<file path="config.mk">
export PLATFORM = asap7
export DESIGN_NAME = ctrl_de
export DESIGN_NICKNAME = d
export VERILOG_FILES = /design/src/rtl/ctrl_de.sv
export SDC_FILE = /design/constraint.sdc
export NUM_CORES = 1
export LEC_CHECK = 0
export ABC_AREA = 1
export BUFFER_PORTS_ARGS = -buffer_cell BUFx4_ASAP7_75t_R
export CAP_MARGIN = 5
export CORE_MARGIN = 1
export CORE_UTILIZATION = 58
export CORNER = TC
export DETAILED_ROUTE_END_ITERATION = 10
export PLACE_DENSITY = 0.87
export SYNTH_ARGS = -nofsm -noshare
export SYNTH_HDL_FRONTEND = slang
export SYNTH_SLANG_ARGS = --single-unit
export TNS_END_PERCENT = 1
</file>
<file path="constraint.sdc">
# times in ps, capacitances in fF
create_clock -name clk -period 380 [get_ports clk]
set_input_delay 19 -clock clk [delete_from_list [all_inputs] [get_ports clk]]
set_output_delay 19 -clock clk [all_outputs]
set_load 2 [all_outputs]
</file>
<file path="src/rtl/ctrl_de.sv">
// ctrl_de: Decode->Execute control register with stall/flush and multi-cycle FPU hold
module ctrl_de #(
    parameter int FP_LAT = 4,
    parameter int ALUC_W = 4
) (
    input  logic              clk,
    input  logic              reset,
    input  logic              StallE,
    input  logic              FlushE,
    input  logic              ResultSrcD,
    input  logic              RegWriteD,
    input  logic              FRegWriteD,
    input  logic              MemWriteD,
    input  logic              JumpD,
    input  logic              BranchD,
    input  logic              ALUSrcD,
    input  logic [ALUC_W-1:0] ALUControlD,
    input  logic              FpuMultiD,
    output logic              ResultSrcE,
    output logic              RegWriteE,
    output logic              FRegWriteE,
    output logic              MemWriteE,
    output logic              JumpE,
    output logic              BranchE,
    output logic              ALUSrcE,
    output logic [ALUC_W-1:0] ALUControlE,
    output logic              FpuBusyE,
    output logic              FpuDoneE
);
    typedef enum logic [1:0] {CLEAR, RUN, FPU_WAIT} state_t;
    state_t state;
    logic [3:0] cnt;
    logic regWrite, fRegWrite, memWrite;
    always_ff @(negedge clk or negedge reset) begin
        if (!reset) begin
            state <= CLEAR;
            cnt <= '0;
            {ResultSrcE, regWrite, fRegWrite, memWrite, JumpE, BranchE, ALUSrcE} <= '0;
            ALUControlE <= '0;
        end else if (state == CLEAR) begin
            state <= RUN;
        end else if (state == FPU_WAIT && cnt != 0) begin
            cnt <= cnt - 4'd1;
        end else begin
            // last FPU_WAIT edge is handled exactly like a RUN edge
            state <= RUN;
            if (FlushE) begin
                {ResultSrcE, regWrite, fRegWrite, memWrite, JumpE, BranchE, ALUSrcE} <= '0;
                ALUControlE <= '0;
            end else if (!StallE) begin
                {ResultSrcE, regWrite, fRegWrite, memWrite, JumpE, BranchE, ALUSrcE} <=
                    {ResultSrcD, RegWriteD, FRegWriteD, MemWriteD, JumpD, BranchD, ALUSrcD};
                ALUControlE <= ALUControlD;
                if (FpuMultiD && FP_LAT > 1) begin
                    state <= FPU_WAIT;
                    cnt <= 4'(FP_LAT - 1);
                end
            end
        end
    end
    assign FpuBusyE = state == FPU_WAIT && cnt != 0;
    assign FpuDoneE = state == FPU_WAIT && cnt == 0;
    // write enables are bubbled to M until the op's final cycle
    assign RegWriteE = regWrite & ~FpuBusyE;
    assign FRegWriteE = fRegWrite & ~FpuBusyE;
    assign MemWriteE = memWrite & ~FpuBusyE;
endmodule

</file>
==> flow_metrics.py, run 1 <==
metrics = {
    "critical_path": {
        "crit_type": "register to primary output",
        "crit_slowest_cell": "DFFASRHQNx1",
        "worstPathMaxFanout": 6,
        "cp-start-kind": "register",
        "critical_path.max_stage_delay_ps": 70,
        "crit_top_cell": "BUFx6f",
        "path_cells": "NAND2x2 -> OAI21x1 -> BUFx6f -> INVx5 -> BUFx6f",
        "worstPathRequired_ps": 361,
        "critical_path_arrival_ps": 426,
        "end_kind": "primary output",
        "critical_path.top_delay_family": "flip-flops",
        "cp_num_buf_inv": 3,
    },
    "synthesis": {
        "seq_area_frac_synth_pct": 40.5,
        "synth.avg_cell_area_sq_um": 0.143,
        "synth_top_area_cell": "DFFASRHQNx1",
        "synthesis.area_sq_um": 15.9,
        "synthAdderAreaFrac_pct": 0,
        "syn-instance-count": 111,
        "synth_compound_area_share_pct": 14.7,
        "synth_top_cell_area_share_pct": 40.5,
        "yosys_warnings": 1,
        "ys_ff_latch": 17,
        "ys_top_cells_by_area": "DFFASRHQNx1 41%, NAND3x1 12%, OAI21x1 10%",
        "synth.distinct_cells": 22,
        "synth_simple_gate_area_share_pct": 33.5,
        "synth_comb_area_leader": "simple AND/OR/NAND/NOR gates",
        "synthXorXnorAreaFrac_pct": 1.01,
    },
    "floorplanning": {
        "die_height_microns": 7.24,
        "rows": 19,
        "ios": 29,
        "core-area_sq_um": 26.6,
        "initial_core_util_pct": 59.8,
        "dieWidth_microns": 7.24,
        "die_area_sq_um": 52.4,
    },
    "sta": {
        "setup_violations": 5,
        "timing.hold.ws_ps": 64.1,
        "worstMarginPinSlew_ps": 64.0,
        "maxSlewViolCount": 0,
        "hold_viol": 0,
        "relSlewSlack_pct": 80.0,
        "setup_slack_ps": -64.6,
        "rsz0062_at_grt": "true",
        "clock_skew_ps": 7.30,
    },
    "final_layout": {
        "area_growth_pct": 45.9,
        "final_common_cell": "INVx1",
        "drive_above_1_share_pct": 41.6,
        "fin_util_pct": 87.3,
        "fillCellCount": 117,
        "layout_common_cells": "29 x INVx1, 22 x BUFx4, 17 x DFFASRHQNx1, 17 x TIEHIx1, 17 x BUFx3",
        "nets": 207,
        "fin_cells": 228,
        "antenna_cells": 0,
    },
    "global_route": {
        "grt_usage_pct": 9.17,
        "use_m3_pct": 20.1,
        "first_global_vias": 1304,
        "grtUsagem2_pct": 15.6,
        "use_m4_pct": 4.14,
        "grt_overflow_total": 0,
        "grt_first_pass_wirelength_microns": 574,
        "grt_max_degree": 18,
        "grt.busiest_layer": "M3",
    },
    "routing": {
        "detailedRoute.firstIterationViolations": 12,
        "first_pass_iters": 3,
        "viasPerCell": 5.33,
        "totalWireLength_microns": 344,
        "drc_errors": 0,
        "wl_per_cell_microns": 1.51,
        "num_vias": 1216,
        "ant_nets": 0,
    },
    "hold_path": {
        "hp-class": "register to register",
    },
    "clocking": {
        "max-clock-path-buffers": 2,
        "clk_pin_slew_worst_paths_ps": 16,
        "cts_sinks": 17,
        "cts_tree": "done",
        "clock_latency_ps": 63,
        "cts_buffers": 3,
        "cts_root_buf": "BUFx2",
        "h-tree-depth": 1,
    },
    "place": {
        "placedCellCount": 203,
        "hpwl_microns": 234,
        "pre_cts_slack_ps": -12.1,
        "portBuffers": 28,
        "gp_congestion": 0.504,
    },
    "power_and_ir_drop": {
        "total_power_mw": 0.139,
        "p_per_area_nw_per_um2": 5980,
        "p_leak_nw": 19.9,
        "ir_worst_vdd_mv": 3.43,
    },
    "flow_run": {
        "drv_cap": 0,
    },
    "run_status": {
        "outcome": "finished, violations left",
        "violations": "negative setup slack",
    },
}
[sequential cells by signal, indices dropped and copies added (netlist names)]
name         cells
ALUControlE      4
cnt              4
state            2
ALUSrcE          1
BranchE          1
JumpE            1
ResultSrcE       1
fRegWrite        1
memWrite         1
regWrite         1
[synth_stat cells, drive strengths merged]
| cell | n |
|---|---|
| AND2 | 15 |
| AND3 | 1 |
| AND4 | 1 |
| AO21 | 1 |
| AOI21 | 4 |
| BUF | 5 |
| DFFASRHQN | 17 |
| INV | 19 |
| NAND2 | 14 |
| NAND3 | 12 |
| NOR2 | 4 |
| OAI21 | 14 |
| OAI22 | 1 |
| OR2 | 1 |
| TIEHI | 1 |
| XOR2 | 1 |
[cell families after synthesis]
family                 count (synthesis)
AO/OA/AOI/OAI                         20
XOR/XNOR                               1
buffers and inverters                 24
flip-flops                            17
other                                  1
AND/OR/NAND/NOR                       48
[layout make-up]
type / instances / area [sq um] / share of cell area (%)
tap: 38 / 1.11 / 4.77
inverter: 18 / 0.933 / 4.02
clock inverter: 18 / 0.787 / 3.39
multi-input combinational: 69 / 7.99 / 34.4
sequential: 17 / 6.44 / 27.8
timing repair buffer: 48 / 4.99 / 21.5
clock buffer: 3 / 0.219 / 0.942
tie: 17 / 0.744 / 3.20
[per-stage QoR]
| step | instance area (sq um) | TNS [ps] |
|---|---|---|
| after floorplan | 16.8 | -128 |
| after global placement | 21.5 | -25.7 |
| after global routing | 23.2 | -352 |
| after CTS | 23.1 | -281 |
| after detailed placement | 21.5 | -35.7 |
| final | 23.2 | -298 |
[where the power goes]
part	switching (mW)	total, mW	internal (mW)
clock	0.0343	0.0506	0.0163
sequential	0.00222	0.0459	0.0437
combinational	0.0213	0.0424	0.0210
total	0.0578	0.139	0.0810
[what timing repair did]
action	in CTS	in global routing
pin swaps	6	1
setup buffers	5	0
resized for setup	10	5
endpoints found under the hold margin	0	0
hold buffers	0	0
endpoints found under the setup margin	5	9
[layer usage]
metal | wire (microns) | up-vias
M1 | - | 484
M7 | 0 | -
M3 | 188 | 87
M6 | 0 | 0
M5 | 16 | 0
M4 | 39 | 29
M2 | 100 | 616
[worst register-to-register path, stage by stage, from the launching register on]
cell	delay, ps
DFFASRHQNx1	64
INVx2	16
NOR2x2	14
OAI21x1	28
BUFx6f	30
INVx5	7
BUFx3	37
NOR2x2	26
AOI21x1	15
[worst paths after layout]
path,end,slack [ps],depth (start not counted),start
max in group asynchronous,cnt[0]$_DFFE_NN0P_,211,1,reset
worst max-delay path,FpuBusyE,-65,5,cnt[1]$_DFFE_NN0P_
worst min-delay path,ResultSrcE$_DFFE_NN0P_,64,3,ResultSrcE$_DFFE_NN0P_
worst max register to register,cnt[0]$_DFFE_NN0P_,124,8,state[0]$_DFFE_NN0P_
worst min register to register,ResultSrcE$_DFFE_NN0P_,64,3,ResultSrcE$_DFFE_NN0P_
min in group asynchronous,memWrite$_DFFE_NN0P_,149,1,reset
(Power assumes the default switching activity.)
==> inputs of run 2 (changes only) <==
==> constraint.sdc (replaced) <==
# times in ps, capacitances in fF
create_clock -name clk -period 380 [get_ports clk]
set_input_delay 76 -clock clk [delete_from_list [all_inputs] [get_ports clk]]
set_output_delay 76 -clock clk [all_outputs]
set_load 2 [all_outputs]
==> run 2 against run 1 <==
The run still ends with negative setup slack unresolved. Critical path type unchanged. Flip-flop and latch count did not move. Power up 4.7%. Die area is the same. Core utilization grew 2.9 points. Highest routed layer unchanged.
==> flow_metrics.py, run 2 (synthesized netlist as in run 1, its figures left out) <==
metrics = {
    "critical_path": {
        "timing.rr.end": "cnt[1]$_DFFE_NN0P_",
        "crit_type": "register to primary output",
        "worstPathRequired_ps": 304,
        "end_kind": "primary output",
        "rrSetupSlack_ps": 109,
        "critical_path_arrival_ps": 425,
        "worstPathMaxFanout": 6,
        "cp-start-kind": "register",
        "worstRegToRegCells": 8,
        "r2r_start": "cnt[0]$_DFFE_NN0P_",
    },
    "final_layout": {
        "nets": 211,
        "antenna_cells": 0,
        "fin_util_pct": 90.1,
        "fillCellCount": 97,
        "fin_cells": 232,
        "area_growth_pct": 50.7,
        "top_regs": "ALUControlE: 4 flops, cnt: 4 flops, state: 2 flops",
        "drive_above_1_share_pct": 45.4,
        "final_common_cell": "INVx1",
        "layout_common_cells": "24 x INVx1, 21 x BUFx3, 17 x DFFASRHQNx1, 17 x TIEHIx1, 16 x BUFx4",
    },
    "routing": {
        "wl_m2_microns": 105,
        "first_pass_iters": 3,
        "highest_layer": "M5",
        "dr_wl_m3_microns": 217,
        "detailedRoute.firstIterationViolations": 35,
        "route.m4.wl_microns": 42,
        "drc_errors": 0,
        "num_vias": 1266,
        "wl_per_cell_microns": 1.65,
        "viasPerCell": 5.46,
        "totalWireLength_microns": 382,
        "ant_nets": 0,
    },
    "floorplanning": {
        "die_area_sq_um": 52.4,
        "rows": 19,
        "initial_core_util_pct": 59.8,
        "core-area_sq_um": 26.6,
        "die_height_microns": 7.24,
        "dieWidth_microns": 7.24,
        "ios": 29,
    },
    "clocking": {
        "holdBufCountCts": 0,
        "max-clock-path-buffers": 2,
        "cts_buffers": 3,
        "clk_pin_slew_worst_paths_ps": 15,
        "cts_root_buf": "BUFx2",
        "cts_tree": "done",
        "h-tree-depth": 1,
        "cts_sinks": 17,
        "clock_latency_ps": 64,
    },
    "place": {
        "placedCellCount": 208,
        "portBuffers": 28,
        "pre_cts_slack_ps": -65.5,
        "gp_congestion": 0.502,
        "hpwl_microns": 224,
    },
    "power_and_ir_drop": {
        "p_seq_share_pct": 31.9,
        "p_per_area_nw_per_um2": 6070,
        "ir_worst_vdd_mv": 4.15,
        "switching_share_pct": 41.6,
        "p_clk_share_pct": 35.8,
        "p_leak_nw": 21.3,
        "p_int_mw": 0.0849,
        "p_sw_mw": 0.0606,
        "p_comb_share_pct": 32.4,
    },
    "sta": {
        "setup_violations": 13,
        "maxSlewViolCount": 0,
        "rsz0062_at_grt": "true",
        "clock_skew_ps": 8.46,
        "relSlewSlack_pct": 81.2,
        "hold_viol": 0,
        "worstMarginPinSlew_ps": 60.0,
        "tns_ps": -948,
        "setup_slack_ps": -121,
    },
    "hold_path": {
        "hp-class": "register to register",
        "hp-start": "ALUSrcE$_DFFE_NN0P_",
        "min_to": "ALUSrcE$_DFFE_NN0P_",
        "hold_path_depth": 3,
    },
    "run_status": {
        "violations": "negative setup slack",
        "outcome": "finished, violations left",
    },
    "global_route": {
        "grt_overflow_total": 0,
        "first_global_vias": 1354,
        "grt_usage_pct": 8.94,
        "grt_max_degree": 18,
        "grt_first_pass_wirelength_microns": 568,
    },
    "flow_run": {
        "drv_cap": 0,
    },
}
-- run 2: cell count changes in the layout (fill, tap and decap cells not counted), moves of 2 or more --
cell / delta
INVx1: -5
BUFx4: -6
BUFx4f: -2
BUFx6f: +8
INVx2: +4
BUFx3: +4
-- run 2: stage by stage --
step	hold WS, ps	instance area [sq um]	total power [mW]
after global placement	64.9	21.9	0.0983
after global routing	67.7	24.0	0.153
after CTS	66.2	23.9	0.142
final	66.1	24.0	0.145
after detailed placement	65.3	21.9	0.0990
after floorplan	58.9	16.8	0.0821
-- run 2: layout make-up --
class | count | area (sq um) | share of cell area [%]
Tie cell | 17 | 0.744 | 3.10
Tap cell | 38 | 1.11 | 4.62
Timing Repair Buffer | 52 | 5.66 | 23.6
Clock inverter | 18 | 0.816 | 3.41
Multi-Input combinational cell | 69 | 7.99 | 33.3
Clock buffer | 3 | 0.219 | 0.912
Inverter | 18 | 0.991 | 4.14
Sequential cell | 17 | 6.44 | 26.9
-- run 2: power groups by stage --
| stage | sequential [mW] | clock, mW | combinational, mW |
|---|---|---|---|
| final | 0.0463 | 0.0520 | 0.0471 |
| after detailed placement | 0.0464 | 0.0108 | 0.0419 |
| after floorplan | 0.0466 | 0.0108 | 0.0247 |
| after global placement | 0.0463 | 0.0108 | 0.0412 |
| after global routing | 0.0464 | 0.0576 | 0.0487 |
| after CTS | 0.0461 | 0.0502 | 0.0461 |
-- run 2: worst max path at each step --
stage / startpoint / endpoint / slack [ps] / cells past startpoint
CTS: state[0]$_DFFE_NN0P_ / FpuBusyE / -117 / 6
finish: cnt[0]$_DFFE_NN0P_ / FpuBusyE / -121 / 5
floorplan: cnt[0]$_DFFE_NN0P_ / FRegWriteE / -92 / 4
global route: state[0]$_DFFE_NN0P_ / FpuBusyE / -131 / 6
detailed placement: state[0]$_DFFE_NN0P_ / MemWriteE / -66 / 5
global placement: state[0]$_DFFE_NN0P_ / MemWriteE / -63 / 5
-- run 2: timing repair --
action | in CTS | in global routing
gates resized for setup | 32 | 1
pin swaps | 3 | 1
endpoints found under the setup margin | 13 | 13
setup buffers | 3 | 1
-- run 2: routing by layer --
layer / GRT usage (%) / vias to the layer above
M6: 0 / 0
M4: 4.22 / 23
M1: - / 492
M5: 4.49 / 0
M2: 13.6 / 664
M3: 21.1 / 87
M7: 0 / -
-- run 2: worst max-delay path, stage by stage, from the launching register on --
cell and delay (ps):
DFFASRHQNx1 71, NAND2x2 22, OAI21x1 27, BUFx6f 28
INVx5 7, BUFx6f 15
==> inputs of run 3 (changes only) <==
--- a/config.mk
+++ b/config.mk
@@ -13,6 +13,7 @@
 export CORNER = TC
 export DETAILED_ROUTE_END_ITERATION = 10
 export PLACE_DENSITY = 0.87
+export REMOVE_ABC_BUFFERS = 1
 export SYNTH_ARGS = -nofsm -noshare
 export SYNTH_HDL_FRONTEND = slang
 export SYNTH_SLANG_ARGS = --single-unit
==> run 3 against run 2 <==
The flow still finishes with violations (negative setup slack). Critical path type unchanged. Die area stayed put. Via count is 6.8% lower. Flip-flop and latch count stayed put. Count of clock-buffer cells in the layout stayed put. Power is 2.2% lower. Clock skew is 2.1 ps lower. Hold slack worse by 0.57 ps. Core utilization is 0.66 points lower. Register-to-register slack better by 30 ps.
==> flow_metrics.py, run 3 (synthesized netlist as in run 1, its figures left out) <==
metrics = {
    "critical_path": {
        "rrSetupSlack_ps": 138,
        "timing.rr.end": "cnt[1]$_DFFE_NN0P_",
        "end_kind": "primary output",
        "worstPathRequired_ps": 304,
        "cp-start-kind": "register",
        "r2r_start": "state[0]$_DFFE_NN0P_",
        "crit_type": "register to primary output",
        "critical_path_arrival_ps": 413,
        "worstPathMaxFanout": 3,
        "worstRegToRegCells": 8,
    },
    "run_status": {
        "violations": "negative setup slack",
        "outcome": "finished, violations left",
    },
    "floorplanning": {
        "die_area_sq_um": 52.4,
        "die_height_microns": 7.24,
        "rows": 19,
        "dieWidth_microns": 7.24,
        "initial_core_util_pct": 59.8,
        "core-area_sq_um": 26.6,
        "ios": 29,
    },
    "sta": {
        "clock_skew_ps": 6.38,
        "worstMarginPinSlew_ps": 56.4,
        "hold_viol": 0,
        "timing.hold.ws_ps": 65.5,
        "setup_slack_ps": -109,
        "rsz0062_at_grt": "true",
        "tns_ps": -872,
        "relSlewSlack_pct": 82.4,
        "maxSlewViolCount": 0,
        "setup_violations": 13,
    },
    "routing": {
        "route.m4.wl_microns": 26,
        "totalWireLength_microns": 282,
        "wl_per_cell_microns": 1.22,
        "viasPerCell": 5.09,
        "dr_wl_m3_microns": 149,
        "drc_errors": 0,
        "ant_nets": 0,
        "num_vias": 1180,
        "detailedRoute.firstIterationViolations": 5,
        "wl_m2_microns": 87,
        "first_pass_iters": 2,
    },
    "power_and_ir_drop": {
        "p_per_area_nw_per_um2": 5980,
        "p_seq_share_pct": 32.5,
        "p_comb_share_pct": 32.2,
        "p_sw_mw": 0.0574,
        "p_int_mw": 0.0848,
        "switching_share_pct": 40.4,
        "p_leak_nw": 20.8,
        "ir_worst_vdd_mv": 3.34,
        "total_power_mw": 0.142,
        "p_clk_share_pct": 35.4,
    },
    "final_layout": {
        "final_common_cell": "INVx1",
        "area_growth_pct": 49.6,
        "fin_cells": 232,
        "fin_util_pct": 89.5,
        "drive_above_1_share_pct": 44.8,
        "fillCellCount": 106,
        "layout_common_cells": "25 x INVx1, 21 x BUFx3, 17 x DFFASRHQNx1, 17 x TIEHIx1",
        "stdcell_area_sq_um": 23.8,
        "antenna_cells": 0,
        "nets": 211,
        "top_regs": "ALUControlE: 4 flops, cnt: 4 flops, state: 2 flops",
    },
    "clocking": {
        "clock_latency_ps": 63,
        "clk_pin_slew_worst_paths_ps": 15,
        "cts_root_buf": "BUFx2",
        "cts_buffers": 3,
        "max-clock-path-buffers": 2,
        "cts_sinks": 17,
        "holdBufCountCts": 0,
        "cts_tree": "done",
        "h-tree-depth": 1,
    },
    "global_route": {
        "grt_max_degree": 18,
        "grt_first_pass_wirelength_microns": 478,
        "grt_overflow_total": 0,
        "grt_usage_pct": 7.27,
        "first_global_vias": 1262,
    },
    "place": {
        "placed_area_sq_um": 22.0,
        "gp_congestion": 0.478,
        "portBuffers": 28,
        "placedCellCount": 210,
        "pre_cts_slack_ps": -51.7,
        "hpwl_microns": 221,
    },
    "hold_path": {
        "hold_path_depth": 3,
        "hp-class": "register to register",
        "hp-start": "ALUSrcE$_DFFE_NN0P_",
        "min_to": "ALUSrcE$_DFFE_NN0P_",
    },
    "flow_run": {
        "drv_cap": 0,
    },
}
## run 3: cell types whose count changed in the layout (fill, tap and decap cells not counted)
cell,before,now
BUFx4,16,15
AND2x4,3,0
AND2x2,12,15
INVx1,24,25
INVx2,10,9
BUFx4f,0,1
## run 3: worst max path at each step
| stage | from | endpoint | slack, ps | cells after the start |
|---|---|---|---|---|
| floorplan | cnt[0]$_DFFE_NN0P_ | FpuBusyE | -112 | 3 |
| global route | state[0]$_DFFE_NN0P_ | FpuBusyE | -118 | 6 |
| CTS | state[0]$_DFFE_NN0P_ | FpuDoneE | -110 | 5 |
| finish | state[0]$_DFFE_NN0P_ | FpuDoneE | -109 | 5 |
| detailed placement | state[0]$_DFFE_NN0P_ | FpuBusyE | -52 | 6 |
| global placement | state[0]$_DFFE_NN0P_ | FpuBusyE | -50 | 6 |
## run 3: power groups by stage
stage	combinational (mW)	sequential (mW)	clock, mW
finish	0.0457	0.0462	0.0503
global route	0.0475	0.0464	0.0548
CTS	0.0456	0.0462	0.0507
detailed placement	0.0417	0.0464	0.0108
global placement	0.0412	0.0463	0.0108
floorplan	0.0224	0.0466	0.0108
## run 3: final cells by class
cell class / instances / area, sq um / share of cell area [%]
tie cells: 17 / 0.744 / 3.12
clock inverters: 18 / 0.816 / 3.43
flip-flops and latches: 17 / 6.44 / 27.1
repair buffers: 52 / 5.67 / 23.8
multi-input cells: 69 / 7.81 / 32.8
well taps: 38 / 1.11 / 4.66
inverters: 18 / 0.977 / 4.11
clock buffers: 3 / 0.219 / 0.919
## run 3: what timing repair did
item / CTS / global route
gates cloned: 0 / 0
pin swaps: 3 / 2
endpoints found under the setup margin: 13 / 13
setup buffers: 1 / 1
gates resized for setup: 33 / 0
endpoints found under the hold margin: 0 / 0
## run 3: per-layer routing
metal | share of wire (%) | up-vias | track usage [%]
M6 | 0 | 0 | 0
M7 | 0 | - | 0
M2 | 31 | 621 | 11.6
M1 | - | 492 | -
M5 | 6.4 | 0 | 4.57
M3 | 53 | 45 | 15.5
M4 | 9.2 | 22 | 4.22
## run 3: worst max-delay path, cell delays in order (launching register included)
cell         delay (ps)
DFFASRHQNx1          63
INVx2                15
NOR2x2               13
BUFx3                21
AND4x1               30
BUFx4f               20
